===== src/rtl/pcs_tx_serializer_pkg.sv =====
// Shared PCS transmit constants and the registered line-output bundle.
// Used by the serializer and the 8b/10b encoder.
package pcs_tx_serializer_pkg;

    localparam int PCS_SYM_W = 10;

    // K28.5 comma in both running-disparity flavours
    localparam logic [PCS_SYM_W-1:0] K28_5_RDN = 10'b0011111010;
    localparam logic [PCS_SYM_W-1:0] K28_5_RDP = 10'b1100000101;

    typedef struct packed {
        logic ser;
        logic strobe;
        logic idle;
    } line_t;

endpackage


===== src/rtl/pcs_sym_fifo.sv =====
// Synchronous code-group FIFO with level, full and empty.
// The head is read combinationally, so a same-cycle push never leaks into a pop.
module pcs_sym_fifo #(
    parameter int W     = 10,
    parameter int DEPTH = 4
) (
    input  logic                     clk,
    input  logic                     rst,
    input  logic                     push,
    input  logic [W-1:0]             data,
    input  logic                     pop,
    output logic [W-1:0]             head,
    output logic [$clog2(DEPTH):0]   level,
    output logic                     full,
    output logic                     empty
);

    localparam int AW = $clog2(DEPTH);
    localparam int LW = AW + 1;

    logic [W-1:0]  mem [DEPTH];
    logic [AW-1:0] rd_ptr;
    logic [AW-1:0] wr_ptr;
    logic          do_push;
    logic          do_pop;

    assign empty   = level == '0;
    assign full    = level == LW'(DEPTH);
    assign do_pop  = pop & ~empty;
    assign do_push = push & (~full | do_pop);
    assign head    = mem[rd_ptr];

    always_ff @(posedge clk) begin
        if (do_push) begin
            mem[wr_ptr] <= data;
        end
    end

    always_ff @(posedge clk or posedge rst) begin
        if (rst) begin
            rd_ptr <= '0;
            wr_ptr <= '0;
            level  <= '0;
        end else begin
            if (do_push) begin
                wr_ptr <= wr_ptr + 1'b1;
            end
            if (do_pop) begin
                rd_ptr <= rd_ptr + 1'b1;
            end
            case ({do_push, do_pop})
                2'b10:   level <= level + 1'b1;
                2'b01:   level <= level - 1'b1;
                default: level <= level;
            endcase
        end
    end

endmodule


===== src/rtl/pcs_tx_serializer.sv =====
// Serialises queued 10-bit code-groups onto the line, one bit per clk,
// filling with IDLE_SYM whenever nothing is queued.
module pcs_tx_serializer
    import pcs_tx_serializer_pkg::*;
#(
    parameter int               SYM_W      = PCS_SYM_W,
    parameter int               FIFO_DEPTH = 4,
    parameter logic [SYM_W-1:0] IDLE_SYM   = K28_5_RDN,
    parameter bit               MSB_FIRST  = 1'b1
) (
    input  logic                          clk,
    input  logic                          rst,
    input  logic [SYM_W-1:0]              sym_in,
    input  logic                          sym_valid,
    output logic                          sym_ready,
    output logic                          ser_out,
    output logic                          sym_strobe,
    output logic                          idle_active,
    output logic [$clog2(FIFO_DEPTH):0]   fifo_level,
    output logic                          overflow
);

    localparam int             CW   = $clog2(SYM_W);
    localparam logic [CW-1:0]  LAST = CW'(SYM_W - 1);

    logic [CW-1:0]    bit_cnt;
    logic [CW-1:0]    tx_idx;
    logic [SYM_W-1:0] shreg;
    logic [SYM_W-1:0] head;
    logic [SYM_W-1:0] next_sym;
    logic             load;
    logic             pop_now;
    logic             push;
    logic             empty;
    logic             full;
    logic             first_bit;
    line_t            line_q;
    line_t            line_d;

    assign load      = bit_cnt == '0;
    assign pop_now   = load & ~empty;
    assign sym_ready = ~full | pop_now;
    assign push      = sym_valid & sym_ready;

    pcs_sym_fifo #(
        .W     (SYM_W),
        .DEPTH (FIFO_DEPTH)
    ) u_fifo (
        .clk   (clk),
        .rst   (rst),
        .push  (push),
        .data  (sym_in),
        .pop   (pop_now),
        .head  (head),
        .level (fifo_level),
        .full  (full),
        .empty (empty)
    );

    // tx_idx maps the bit counter onto the shift register in line order
    always_comb begin
        next_sym      = empty ? IDLE_SYM : head;
        first_bit     = MSB_FIRST ? next_sym[SYM_W-1] : next_sym[0];
        tx_idx        = MSB_FIRST ? LAST - bit_cnt : bit_cnt;
        line_d.ser    = load ? first_bit : shreg[tx_idx];
        line_d.strobe = load;
        line_d.idle   = load ? empty : line_q.idle;
    end

    always_ff @(posedge clk or posedge rst) begin
        if (rst) begin
            bit_cnt  <= '0;
            shreg    <= '0;
            line_q   <= '0;
            overflow <= 1'b0;
        end else begin
            bit_cnt <= (bit_cnt == LAST) ? '0 : bit_cnt + 1'b1;
            if (load) begin
                shreg <= next_sym;
            end
            line_q <= line_d;
            if (sym_valid & ~sym_ready) begin
                overflow <= 1'b1;
            end
        end
    end

    assign ser_out     = line_q.ser;
    assign sym_strobe  = line_q.strobe;
    assign idle_active = line_q.idle;

endmodule


===== config.mk =====
export PLATFORM = asap7
export DESIGN_NAME = pcs_tx_serializer
export DESIGN_NICKNAME = d
export VERILOG_FILES = /design/src/rtl/pcs_tx_serializer_pkg.sv /design/src/rtl/pcs_sym_fifo.sv /design/src/rtl/pcs_tx_serializer.sv
export SDC_FILE = /design/constraint.sdc
export NUM_CORES = 1
export LEC_CHECK = 0
export CAP_MARGIN = 30
export CORE_MARGIN = 1
export CORE_UTILIZATION = 30
export CORNER = TC
export CTS_BUF_LIST = BUFx8_ASAP7_75t_R
export DETAILED_ROUTE_END_ITERATION = 8
export DONT_BUFFER_PORTS = 1
export PLACE_DENSITY_LB_ADDON = 0.12
export SYNTH_ARGS = -nofsm -noshare
export SYNTH_HDL_FRONTEND = slang
export SYNTH_SLANG_ARGS = --single-unit

===== constraint.sdc =====
# times in ps, capacitances in fF
create_clock -name clk -period 680 [get_ports clk]
set_clock_uncertainty 20 [all_clocks]
set_input_delay 136 -clock clk [delete_from_list [all_inputs] [get_ports clk]]
set_output_delay 136 -clock clk [all_outputs]
set_load 2 [all_outputs]

==> run metrics, run 1 <==
status=finished, final reports clean; vias=between 2000 and 3000; Sw Pwr=0.0001716 W; Sw Ratio=a little under a third; Port Buffers=0; Setup CP Type=flip-flop to primary output; Max Slew Vio Count=0; final setup violation count=0; initial core utilization=between 30% and 40%; share of post-route cells with drive strength above 1=27.19%; Final Cycle Share=67.06%; Die H=~14 um; filler cell count=a little over 700; Area Growth Syn to Fin=9.205%; Max Cap Viol=0; pin count of the biggest net entering global routing=31; Required @ worst endpoint=524 ps; fin util=roughly 34%; Startpoint Class=flip-flop; clock power share=roughly 18%; vias in the first global route=2409; Max transition margin=a little over a third; Pwr Total=between 0.0005 and 0.0006 W; flops & latches, synth=64; Final ANT Viol Nets=0; Worst-Margin Slew=around 210 ps; logic gate share of total power=a little under two fifths; Post-CTS Setup Bufs=0; Ant. Diodes=0; CP Max Fanout=12; setup TNS=0 ps; placer's final routability congestion estimate=around 0.52; synth unique cells=29; crit end category=primary output; total track usage=5.190%; Critical Path AT=~300 ps; Lkg Pwr=35.12 nW; wire per inst=1.812 um; design area=between 40 and 50 um2; Post-Synthesis Cell Area=around 44 um2; root buf cell=BUFx8; Placed Area=46.12 um2; TritonCTS clock tree=done; RSZ-0062 raised after global routing=false; Final Hold Fails=0; first-pass GRT wire length=around 1200 um; total congestion overflow=0; CTS Buf Count=9; sequential element share of the synthesized area=between 40% and 50%; post-CTS sizing=0; Cell Pwr Density=around 11000 mW/mm2; DR pass1 iterations=3; Post-DP HPWL=around 520 um; Reg power frac=approximately 45%; worst vdd ir=0.001829 V; Hold Crit Class=flip-flop to flip-flop; internal power=between 0.0003 and 0.0004 W; clk sinks=64; drt drc=0; synth warn=1; Tmin final=approximately 460 ps; Final nets=350; Reg clk slew, reported paths=around 14 ps; htree depth=3; clock latency on the worst-skew pair=54 ps; initial DRC count=43; sequential standard cell area=20.76 um2; CTS Hold Buffers Added=0; area of the multi-input gates=19.87 um2; die area=~200 um2; Avg Cell Area, Syn=approximately 0.14 um2; maximum operating frequency=between 2000 and 2500 MHz; Synth Instances=320; row count=44; I/O Pins=21; die width=about 14 um; final wirelength=between 700 and 800 um; clk buf depth=2; DR vias/cell=approximately 6.1; core area=about 140 um2
==> metal layers <==
| layer | vias up | wire length (um) | track usage [%] |
|---|---|---|---|
| M1 | 1063 | - | - |
| M2 | 1450 | 358 | 11.85 |
| M3 | 81 | 340 | 9.121 |
| M4 | 26 | 46 | 2.075 |
| M5 | 0 | 34 | 2.648 |
| M6 | 0 | 0 | 0 |
| M7 | - | 0 | 0 |
==> synth_stat cells <==
cell type	n	area, um2
OAI22x1	3	0.4374
AND3x1	6	0.5249
AND3x4	2	0.4082
AO32x1	1	0.1166
XNOR2x2	5	0.8019
AOI221x1	1	0.2041
NAND2x2	1	0.1458
OA31x2	1	0.2187
OR5x1	1	0.1166
NOR2x1	44	3.849
AO221x1	1	0.1458
OAI21x1	2	0.2333
AO22x1	1	0.1312
OA211x2	21	2.449
BUFx6f	5	0.7290
AO21x2	27	2.756
TIEHIx1	1	0.04374
BUFx2	9	0.6561
DFFHQNx1	40	11.66
DFFASRHQNx1	24	9.098
AOI21x1	8	0.9331
AND2x2	16	1.400
AO21x1	30	2.624
OA21x2	7	0.7144
NAND2x1	16	1.400
INVx1	39	1.706
INVx3	1	0.07290
BUFx3	4	0.3499
OR3x1	3	0.2624
==> metrics by stage <==
| step | setup WS (ps) | hold slack (ps) | std cells |
|---|---|---|---|
| 2_1_floorplan | 299.8 | 32.95 | 343 |
| 3_3_place_gp | 252.9 | 35.52 | 414 |
| 3_5_place_dp | 247.5 | 36.21 | 414 |
| 4_1_cts | 221.2 | 36.02 | 430 |
| 5_1_grt | 209.6 | 36.69 | 430 |
| 6_report | 224.0 | 36.12 | 430 |
==> logic make-up after synthesis <==
group	Yosys count	synth area share, %
compound gates	103	24.81
simple gates	89	18.34
flops	64	46.98
buf+inv	58	7.951
xor+xnor	5	1.815
other cells	1	0.09898
==> power groups by stage <==
stage / registers [W] / logic (W) / clock network [W]
global route: 0.000248 / 0.000209 / 0.000102
detailed placement: 0.000248 / 0.000199 / 0
CTS: 0.000245 / 0.000200 / 0.0000981
finish: 0.000244 / 0.000197 / 0.0000957
floorplan: 0.000237 / 0.000199 / 0
global placement: 0.000248 / 0.000199 / 0
==> flip-flops by register name (all words and copies together), names as in the netlist <==
signal         flops
u_fifo.wr_ptr      2
bit_cnt            4
shreg              9
u_fifo.rd_ptr      2
ser_out            1
u_fifo.mem        40
sym_strobe         1
overflow           1
u_fifo.level       3
idle_active        1
==> worst max-delay path, stage by stage (launching register included) <==
cell         delay (ps)
DFFASRHQNx1          86
AND3x4               48
NAND2x2              29
INVx3                35
OR3x1                47
==> cell usage in the layout (no fill, tap or decap) <==
cell type,n
INVx1,44
NOR2x1,44
DFFHQNx1,40
AO21x1,30
AO21x2,27
DFFASRHQNx1,24
TIEHIx1,24
OA211x2,21
AND2x2,16
NAND2x1,16
BUFx8,11
AOI21x1,8
OA21x2,7
AND3x1,6
XNOR2x2,5
OR3x1,3
OAI22x1,3
AND3x4,2
OAI21x1,2
NAND2x2,1
INVx3,1
OR5x1,1
OA31x2,1
AO32x1,1
AOI221x1,1
AO221x1,1
AO22x1,1
BUFx3,1
==> worst paths after layout <==
kind	start	slack (ps)	endpoint	cells after the start
setup / recovery	bit_cnt[1]	224	sym_ready	4
hold / removal	overflow	36	overflow	1
setup reg to reg	bit_cnt[1]	248	u_fifo.mem[1][2]	7
hold reg to reg	overflow	36	overflow	1
max in group asynchronous	rst	508	shreg[6]	1
min in group asynchronous	rst	96	idle_active	1
==> area by class of cell <==
type | count | share of cell area [%]
Clock buffer | 11 | 3.988
Clock inverter | 5 | 0.4532
Inverter | 40 | 3.686
Multi-Input combinational cell | 197 | 41.18
Sequential cell | 64 | 43.02
Tap cell | 88 | 5.317
Tie cell | 24 | 2.175
Timing Repair Buffer | 1 | 0.1813
Note: power is estimated with default switching activity, not from simulation.
==> run 2: changes to the inputs <==
--- a/config.mk
+++ b/config.mk
@@ -5,6 +5,7 @@
 export SDC_FILE = /design/constraint.sdc
 export NUM_CORES = 1
 export LEC_CHECK = 0
+export ABC_AREA = 1
 export CAP_MARGIN = 30
 export CORE_MARGIN = 1
 export CORE_UTILIZATION = 30
==> constraint.sdc (replaced) <==
# times in ps, capacitances in fF
create_clock -name clk -period 370 [get_ports clk]
set_clock_uncertainty 20 [all_clocks]
set_input_delay 74 -clock clk [delete_from_list [all_inputs] [get_ports clk]]
set_output_delay 74 -clock clk [all_outputs]
set_load 2 [all_outputs]
==> run 2 against run 1 <==
  * Clock power increased by 89%
  * Die area grew 4.6%
  * Utilization increased by 0.23 points
  * Setup slack worse by 180 ps
  * Non-clock buffer count is 7 higher
  * Via count grew 2.3%
  * Sequential share of layout area is 1.6 points lower
  * Count of clock-buffer cells in the layout down 1
  * Design area rose by 5.7%
  * Global-route usage up 0.068 points
  * First-iteration DRC count up 26%
==> run metrics, run 2 <==
commonest non-fill, non-tap cell in the layout=OAI21x1; TritonCTS clock tree=done; root buf cell=BUFx8; clk sinks=65 (+1.6%); Ant. Diodes=0 (unchanged); Required @ worst endpoint=395 ps (-129 ps); post-route insts no fill=436 (+1.4%); Max transition margin=31.00% (-3.9 points); Post-Synthesis Cell Area=46.57 um2 (+5.4%); Die H=14.46 um (+2.3%); Synth Flop Type=DFFHQNx1; sequential element share of the synthesized area=45.40% (-1.6 points); CP Max Fanout=20 (+8); RSZ-0062 raised after global routing=false; htree depth=3 (unchanged); Pwr Total=0.0009820 W (+83%); status=finished, final reports clean; worst vdd ir=0.003166 V (+73%); pin count of the biggest net entering global routing=26 (-16%); Final ANT Viol Nets=0 (unchanged); placer's final routability congestion estimate=0.5111 (-1.7%); Final Cycle Share=86.92%; Max Slew Vio Count=0 (unchanged); ranking of synthesized cells by area=DFFHQNx1 (25%), DFFASRHQNx1 (20%), OAI21x1 (14%); Setup Slack @ Placement=46.76 ps (-200.7 ps); maximum operating frequency=around 3100 MHz; first-pass GRT wire length=1346 um (+8.4%); initial core utilization=30.86% (+0.11 points); Port Buffers=0 (unchanged); Post-DP HPWL=587.9 um (+13%); internal power=0.0006338 W (+74%); Tmin final=~320 ps; logic gate share of total power=36.1% (-0.7 points); CTS Buf Count=9 (unchanged); clock power share=18.4% (+0.6 points); flops & latches, synth=65 (+1.6%); Reg clk slew, reported paths=16 ps (+3 ps); cell mode on critical path=NAND2x2; Sw Ratio=35.45% (+3.5 points); Post-CTS Setup Bufs=0 (unchanged); Avg Cell Area, Syn=0.1478 um2 (+7.1%); clk buf depth=2 (unchanged); Top Registers=u_fifo.mem x40, shreg x10, bit_cnt x4; Critical Path AT=347 ps (+47 ps); total track usage=5.258% (+0.068 points); Worst-Margin Slew=220.8 ps (+12.44 ps); Final Hold Fails=0 (unchanged); post-synth top area share=25.05% (-1.3 points); Lkg Pwr=38.20 nW (+8.7%); DR pass1 iterations=4 (+1); share of post-route cells with drive strength above 1=23.41% (-3.8 points); Final nets=354 (+1.1%); DR vias/cell=6.149 (+0.92%); CP delay by family, top=simple AND/OR/NAND/NOR gates; Hold Crit Class=primary input to flip-flop; wire per inst=1.899 um (+4.8%); row count=45 (+2.3%); die width=14.46 um (+2.3%); Area Growth Syn to Fin=9.579%; commonest non-fill, non-tap cells in the layout=OAI21x1 (54), NAND2x1 (50), DFFHQNx1 (40); Sw Pwr=0.0003481 W (+100%); leading area contributor after synthesis=DFFHQNx1; CTS Hold Buffers Added=0 (unchanged); vias in the first global route=2540 (+5.4%); clock latency on the worst-skew pair=55 ps (about the same); crit end category=flip-flop; Max Cap Viol=0 (unchanged); FFs w/ async S/R, synth=38.46% (+0.96 points); synth warn=1 (unchanged); Setup CP Type=flip-flop to flip-flop; filler cell count=735 (+4.3%); placed insts=420 (+1.4%); Top reg by flops=u_fifo.mem; setup TNS=0 ps (unchanged); Cell Chain, Critical Path=AND2x2 -> NAND2x2 -> AOI21x1 -> NAND2x2 -> NOR2x2 -> NAND2x1 -> OAI21x1; Cell Pwr Density=19240 mW/mm2 (+73%); I/O Pins=21 (unchanged); initial DRC count=54 (+26%); die area=209.1 um2 (+4.6%); final wirelength=828 um (+6.3%); Synth Instances=315 (-1.6%); synth unique cells=29 (unchanged); Final WS setup=48.41 ps (-175.6 ps); final setup violation count=0 (unchanged); post-CTS sizing=0 (unchanged); Startpoint Class=flip-flop; max reg flops=40 (unchanged); drt drc=0 (unchanged); vias=2681 (+2.3%); core area=150.9 um2 (+5.0%); Critical Path Max Stage Delay=83 ps (-3 ps); crit path max-delay cell type=DFFASRHQNx1; cell with the most instances after synthesis=OAI21x1; total congestion overflow=0 (unchanged); Crit path buffers/inverters=0 (-1); Reg power frac=45.5% (about the same); synth cell count leaders=OAI21x1 (54), NAND2x1 (50), DFFHQNx1 (40)
-- run 2: cell count changes after synthesis, sizes merged, moves of 5 or more --
cell / before / now
NAND2: 17 / 56
OA21: 7 / 35
NOR2: 44 / 10
OAI21: 2 / 54
AO21: 57 / 18
AND3: 8 / 3
XNOR2: 5 / 0
INV: 40 / 28
XOR2: 0 / 7
AND2: 16 / 1
OA211: 21 / 2
-- run 2: power groups by stage --
stage	clock [W]	combinational (W)	sequential [W]
floorplan	0	0.000342	0.000444
detailed placement	0	0.000360	0.000455
global route	0.000193	0.000379	0.000454
CTS	0.000186	0.000360	0.000448
global placement	0	0.000361	0.000454
finish	0.000181	0.000355	0.000446
-- run 2: kinds of logic (layout without fill, tap and decap cells) --
| kind of cell | Yosys count | count (layout) | synth area share (%) |
|---|---|---|---|
| other | 1 | 25 | 0.09393 |
| buffers and inverters | 45 | 52 | 7.358 |
| xor gates and xnor gates | 7 | 7 | 2.442 |
| AOI/OAI and AO/OA | 119 | 119 | 27.71 |
| and+or+nand+nor | 78 | 78 | 17.00 |
| DFF | 65 | 65 | 45.40 |
-- run 2: layout make-up --
cell class	count	area, um2	area share (%)
Clock inverter	6	0.4374	0.8571
Clock buffer	10	1.750	3.429
Tap cell	90	2.624	5.143
Multi-Input combinational cell	204	21.96	43.03
Inverter	28	1.327	2.600
Tie cell	25	1.094	2.143
Sequential cell	65	21.14	41.43
Timing Repair Buffer	8	0.6998	1.371
-- run 2: metal layers --
| layer | GRT usage, % | up-vias | routed length, um |
|---|---|---|---|
| M7 | 0 | - | 0 |
| M6 | 0 | 0 | 0 |
| M5 | 2.240 | 0 | 33 |
| M4 | 1.754 | 33 | 46 |
| M3 | 9.233 | 84 | 373 |
| M2 | 12.71 | 1499 | 374 |
| M1 | - | 1065 | - |
-- run 2: stage by stage --
step / util (%) / area [um2] / hold WS [ps]
2_1_floorplan: - / 47.62 / 29.33
3_3_place_gp: 32.37 / 48.84 / 30.81
3_5_place_dp: 32.37 / 48.84 / 31.11
4_1_cts: 33.82 / 51.03 / 2.368
5_1_grt: 33.82 / 51.03 / 0.6527
6_report: 33.82 / 51.03 / 2.457
-- run 2: worst paths after layout --
kind,startpoint,to,cells past startpoint,slack [ps]
worst min-delay path,sym_in[4],u_fifo.mem[1][4],2,2
worst max register to register,bit_cnt[2],u_fifo.mem[3][7],7,48
min in group asynchronous,rst,u_fifo.wr_ptr[1],1,37
worst min register to register,u_fifo.mem[1][8],u_fifo.mem[1][8],1,31
max in group asynchronous,rst,shreg[5],1,255
worst max-delay path,bit_cnt[2],u_fifo.mem[3][7],7,48
==> run 3: changes to the inputs <==
==> constraint.sdc (replaced) <==
# times in ps, capacitances in fF
create_clock -name clk -period 330 [get_ports clk]
set_clock_uncertainty 20 [all_clocks]
set_input_delay 66 -clock clk [delete_from_list [all_inputs] [get_ports clk]]
set_output_delay 66 -clock clk [all_outputs]
set_load 2 [all_outputs]
==> run 3 against run 2 <==
  * Design area increased by 2.5%
  * Sequential share of layout area fell by 1.0 points
  * Via count is 0.97% lower
  * Register-to-register slack got worse by 40 ps
  * Clock power is 15% higher
  * Final cell count grew 3.2%
  * Setup slack lost 40 ps
  * Power is 13% higher
  * Count of clock-buffer cells in the layout rose by 2
  * Wire length down 1.8%
  * Die area unchanged
  * Critical path type unchanged
  * Critical path depth up 1
==> run metrics, run 3 (synthesis gave the netlist of run 2 again) <==
status=finished, final reports clean; clk buf depth=2 (unchanged); Startpoint Class=flip-flop; initial DRC count=44 (-19%); Reg power frac=44.6% (-0.9 points); Sw Pwr=0.0003791 W (+8.9%); Placed Area=49.22 um2 (+0.78%); wire per inst=1.807 um (-4.9%); TritonCTS clock tree=done; Port Buffers=0 (unchanged); Ant. Diodes=0 (unchanged); pin count of the biggest net entering global routing=21 (-19%); M3 WL=375 um (+0.54%); DR pass1 iterations=2 (-2); DR vias/cell=5.900 (-4.1%); M2 wire length=374 um (unchanged); Max Cap Viol=0 (unchanged); crit end category=flip-flop; placed insts=423 (+0.71%); placer's final routability congestion estimate=0.5094 (-0.33%); worst vdd ir=0.003509 V (+11%); Critical Path AT=346 ps (about the same); post-CTS sizing=0 (unchanged); Top Registers=u_fifo.mem x40, shreg x10, bit_cnt x4; I/O Pins=21 (unchanged); Area Growth Syn to Fin=12.30%; clock latency on the worst-skew pair=53 ps (-2 ps); vias in the first global route=2524 (-0.63%); Setup CP Type=flip-flop to flip-flop; Final nets=368 (+4.0%); share of post-route cells with drive strength above 1=25.56% (+2.1 points); post-route insts no fill=450 (+3.2%); clock power share=18.7% (+0.3 points); Post-DP HPWL=572.2 um (-2.7%); Sw Ratio=34.09% (-1.4 points); maximum operating frequency=3113 MHz (about the same); root buf cell=BUFx8; first-pass GRT wire length=1318 um (-2.1%); Worst-Margin Slew=124.4 ps (-96.40 ps); RSZ-0062 raised after global routing=true; final setup violation count=0 (unchanged); htree depth=3 (unchanged); Final ANT Viol Nets=0 (unchanged); fin util=34.66% (+0.84 points); core area=150.9 um2 (unchanged); drt drc=0 (unchanged); Max transition margin=61.13% (+30 points); vias=2655 (-0.97%); Top reg by flops=u_fifo.mem; Tmin final=321.3 ps (-0.3168 ps); internal power=0.0007329 W (+16%); design area=52.30 um2 (+2.5%); max reg flops=40 (unchanged); row count=45 (unchanged); CP Max Fanout=20 (unchanged); M4 wire len=31 um (-33%); Final Hold Fails=0 (unchanged); clk sinks=65 (unchanged); die width=14.46 um (unchanged); Max Slew Vio Count=0 (unchanged); initial core utilization=30.86% (unchanged); CTS Buf Count=9 (unchanged); Lkg Pwr=39.75 nW (+4.1%); final wirelength=813 um (-1.8%); total congestion overflow=0 (unchanged); logic gate share of total power=36.7% (+0.6 points); Cell Pwr Density=21260 mW/mm2 (+11%); Reg clk slew, reported paths=15 ps (about the same); total track usage=5.152% (-0.11 points); Die H=14.46 um (unchanged); Final Cycle Share=97.35% (+10 points); commonest non-fill, non-tap cells in the layout=OAI21x1 (54), NAND2x1 (50), DFFHQNx1 (40); die area=209.1 um2 (unchanged); Required @ worst endpoint=355 ps (-40 ps); Hold Crit Class=primary input to flip-flop; Post-CTS Setup Bufs=0 (unchanged); commonest non-fill, non-tap cell in the layout=OAI21x1
-- run 3: path summary, 6_finish.rpt --
| kind | end | startpoint | slack [ps] | cells past startpoint |
|---|---|---|---|---|
| max reg2reg | u_fifo.mem[1][1] | bit_cnt[3] | 9 | 8 |
| max | u_fifo.mem[1][1] | bit_cnt[3] | 9 | 8 |
| max in group asynchronous | shreg[1] | rst | 197 | 3 |
| min reg2reg | u_fifo.mem[3][6] | u_fifo.mem[3][6] | 31 | 1 |
| min in group asynchronous | u_fifo.rd_ptr[0] | rst | 17 | 2 |
| min | overflow | sym_valid | 10 | 2 |
-- run 3: power by group through the flow --
stage | combinational [W] | sequential [W] | clock [W]
after global placement | 0.000407 | 0.000505 | 0
after detailed placement | 0.000409 | 0.000505 | 0
after CTS | 0.000415 | 0.000498 | 0.000213
after floorplan | 0.000383 | 0.000498 | 0
final | 0.000408 | 0.000496 | 0.000208
after global routing | 0.000434 | 0.000504 | 0.000222
-- run 3: layer usage --
layer | vias to the layer above | share of wire, % | GRT usage [%]
M7 | - | 0 | 0
M6 | 0 | 0 | 0
M5 | 0 | 3.8 | 2.318
M4 | 30 | 3.8 | 1.697
M3 | 48 | 46 | 9.408
M2 | 1486 | 46 | 11.94
M1 | 1091 | - | -
-- run 3: area by class of cell --
type                    instances  area (um2)
fillers                       744       98.60
multi-input cells             204       21.96
flip-flops and latches         65       21.14
well taps                      90       2.624
clock buffers                  12       2.100
repair buffers                 22       1.881
inverters                      28       1.327
tie cells                      25       1.094
clock inverters                 4      0.1750
-- run 3: repair_timing --
action | CTS | global route
endpoints found under the setup margin | 0 | 14
endpoints found under the hold margin | 42 | 0
hold buffers | 11 | 0
-- run 3: worst max-delay path, stage by stage (launching register included) --
cell and delay, ps:
DFFASRHQNx1 82, NAND2x2 32, INVx3 12, NAND2x2 16, AOI21x1 20, NAND2x2 25
NOR2x2 51, NAND2x1 33, OAI21x1 15
-- run 3: stage by stage --
step	worst slack (ps)	TNS [ps]	power, W	hold WS (ps)
3_3_place_gp	13.78	0	0.0009120	30.62
2_1_floorplan	50.62	0	0.0008812	29.33
4_1_cts	8.781	0	0.001126	7.525
5_1_grt	-5.394	-38.18	0.001160	8.579
3_5_place_dp	13.70	0	0.0009143	31.00
6_report	8.730	0	0.001112	9.931
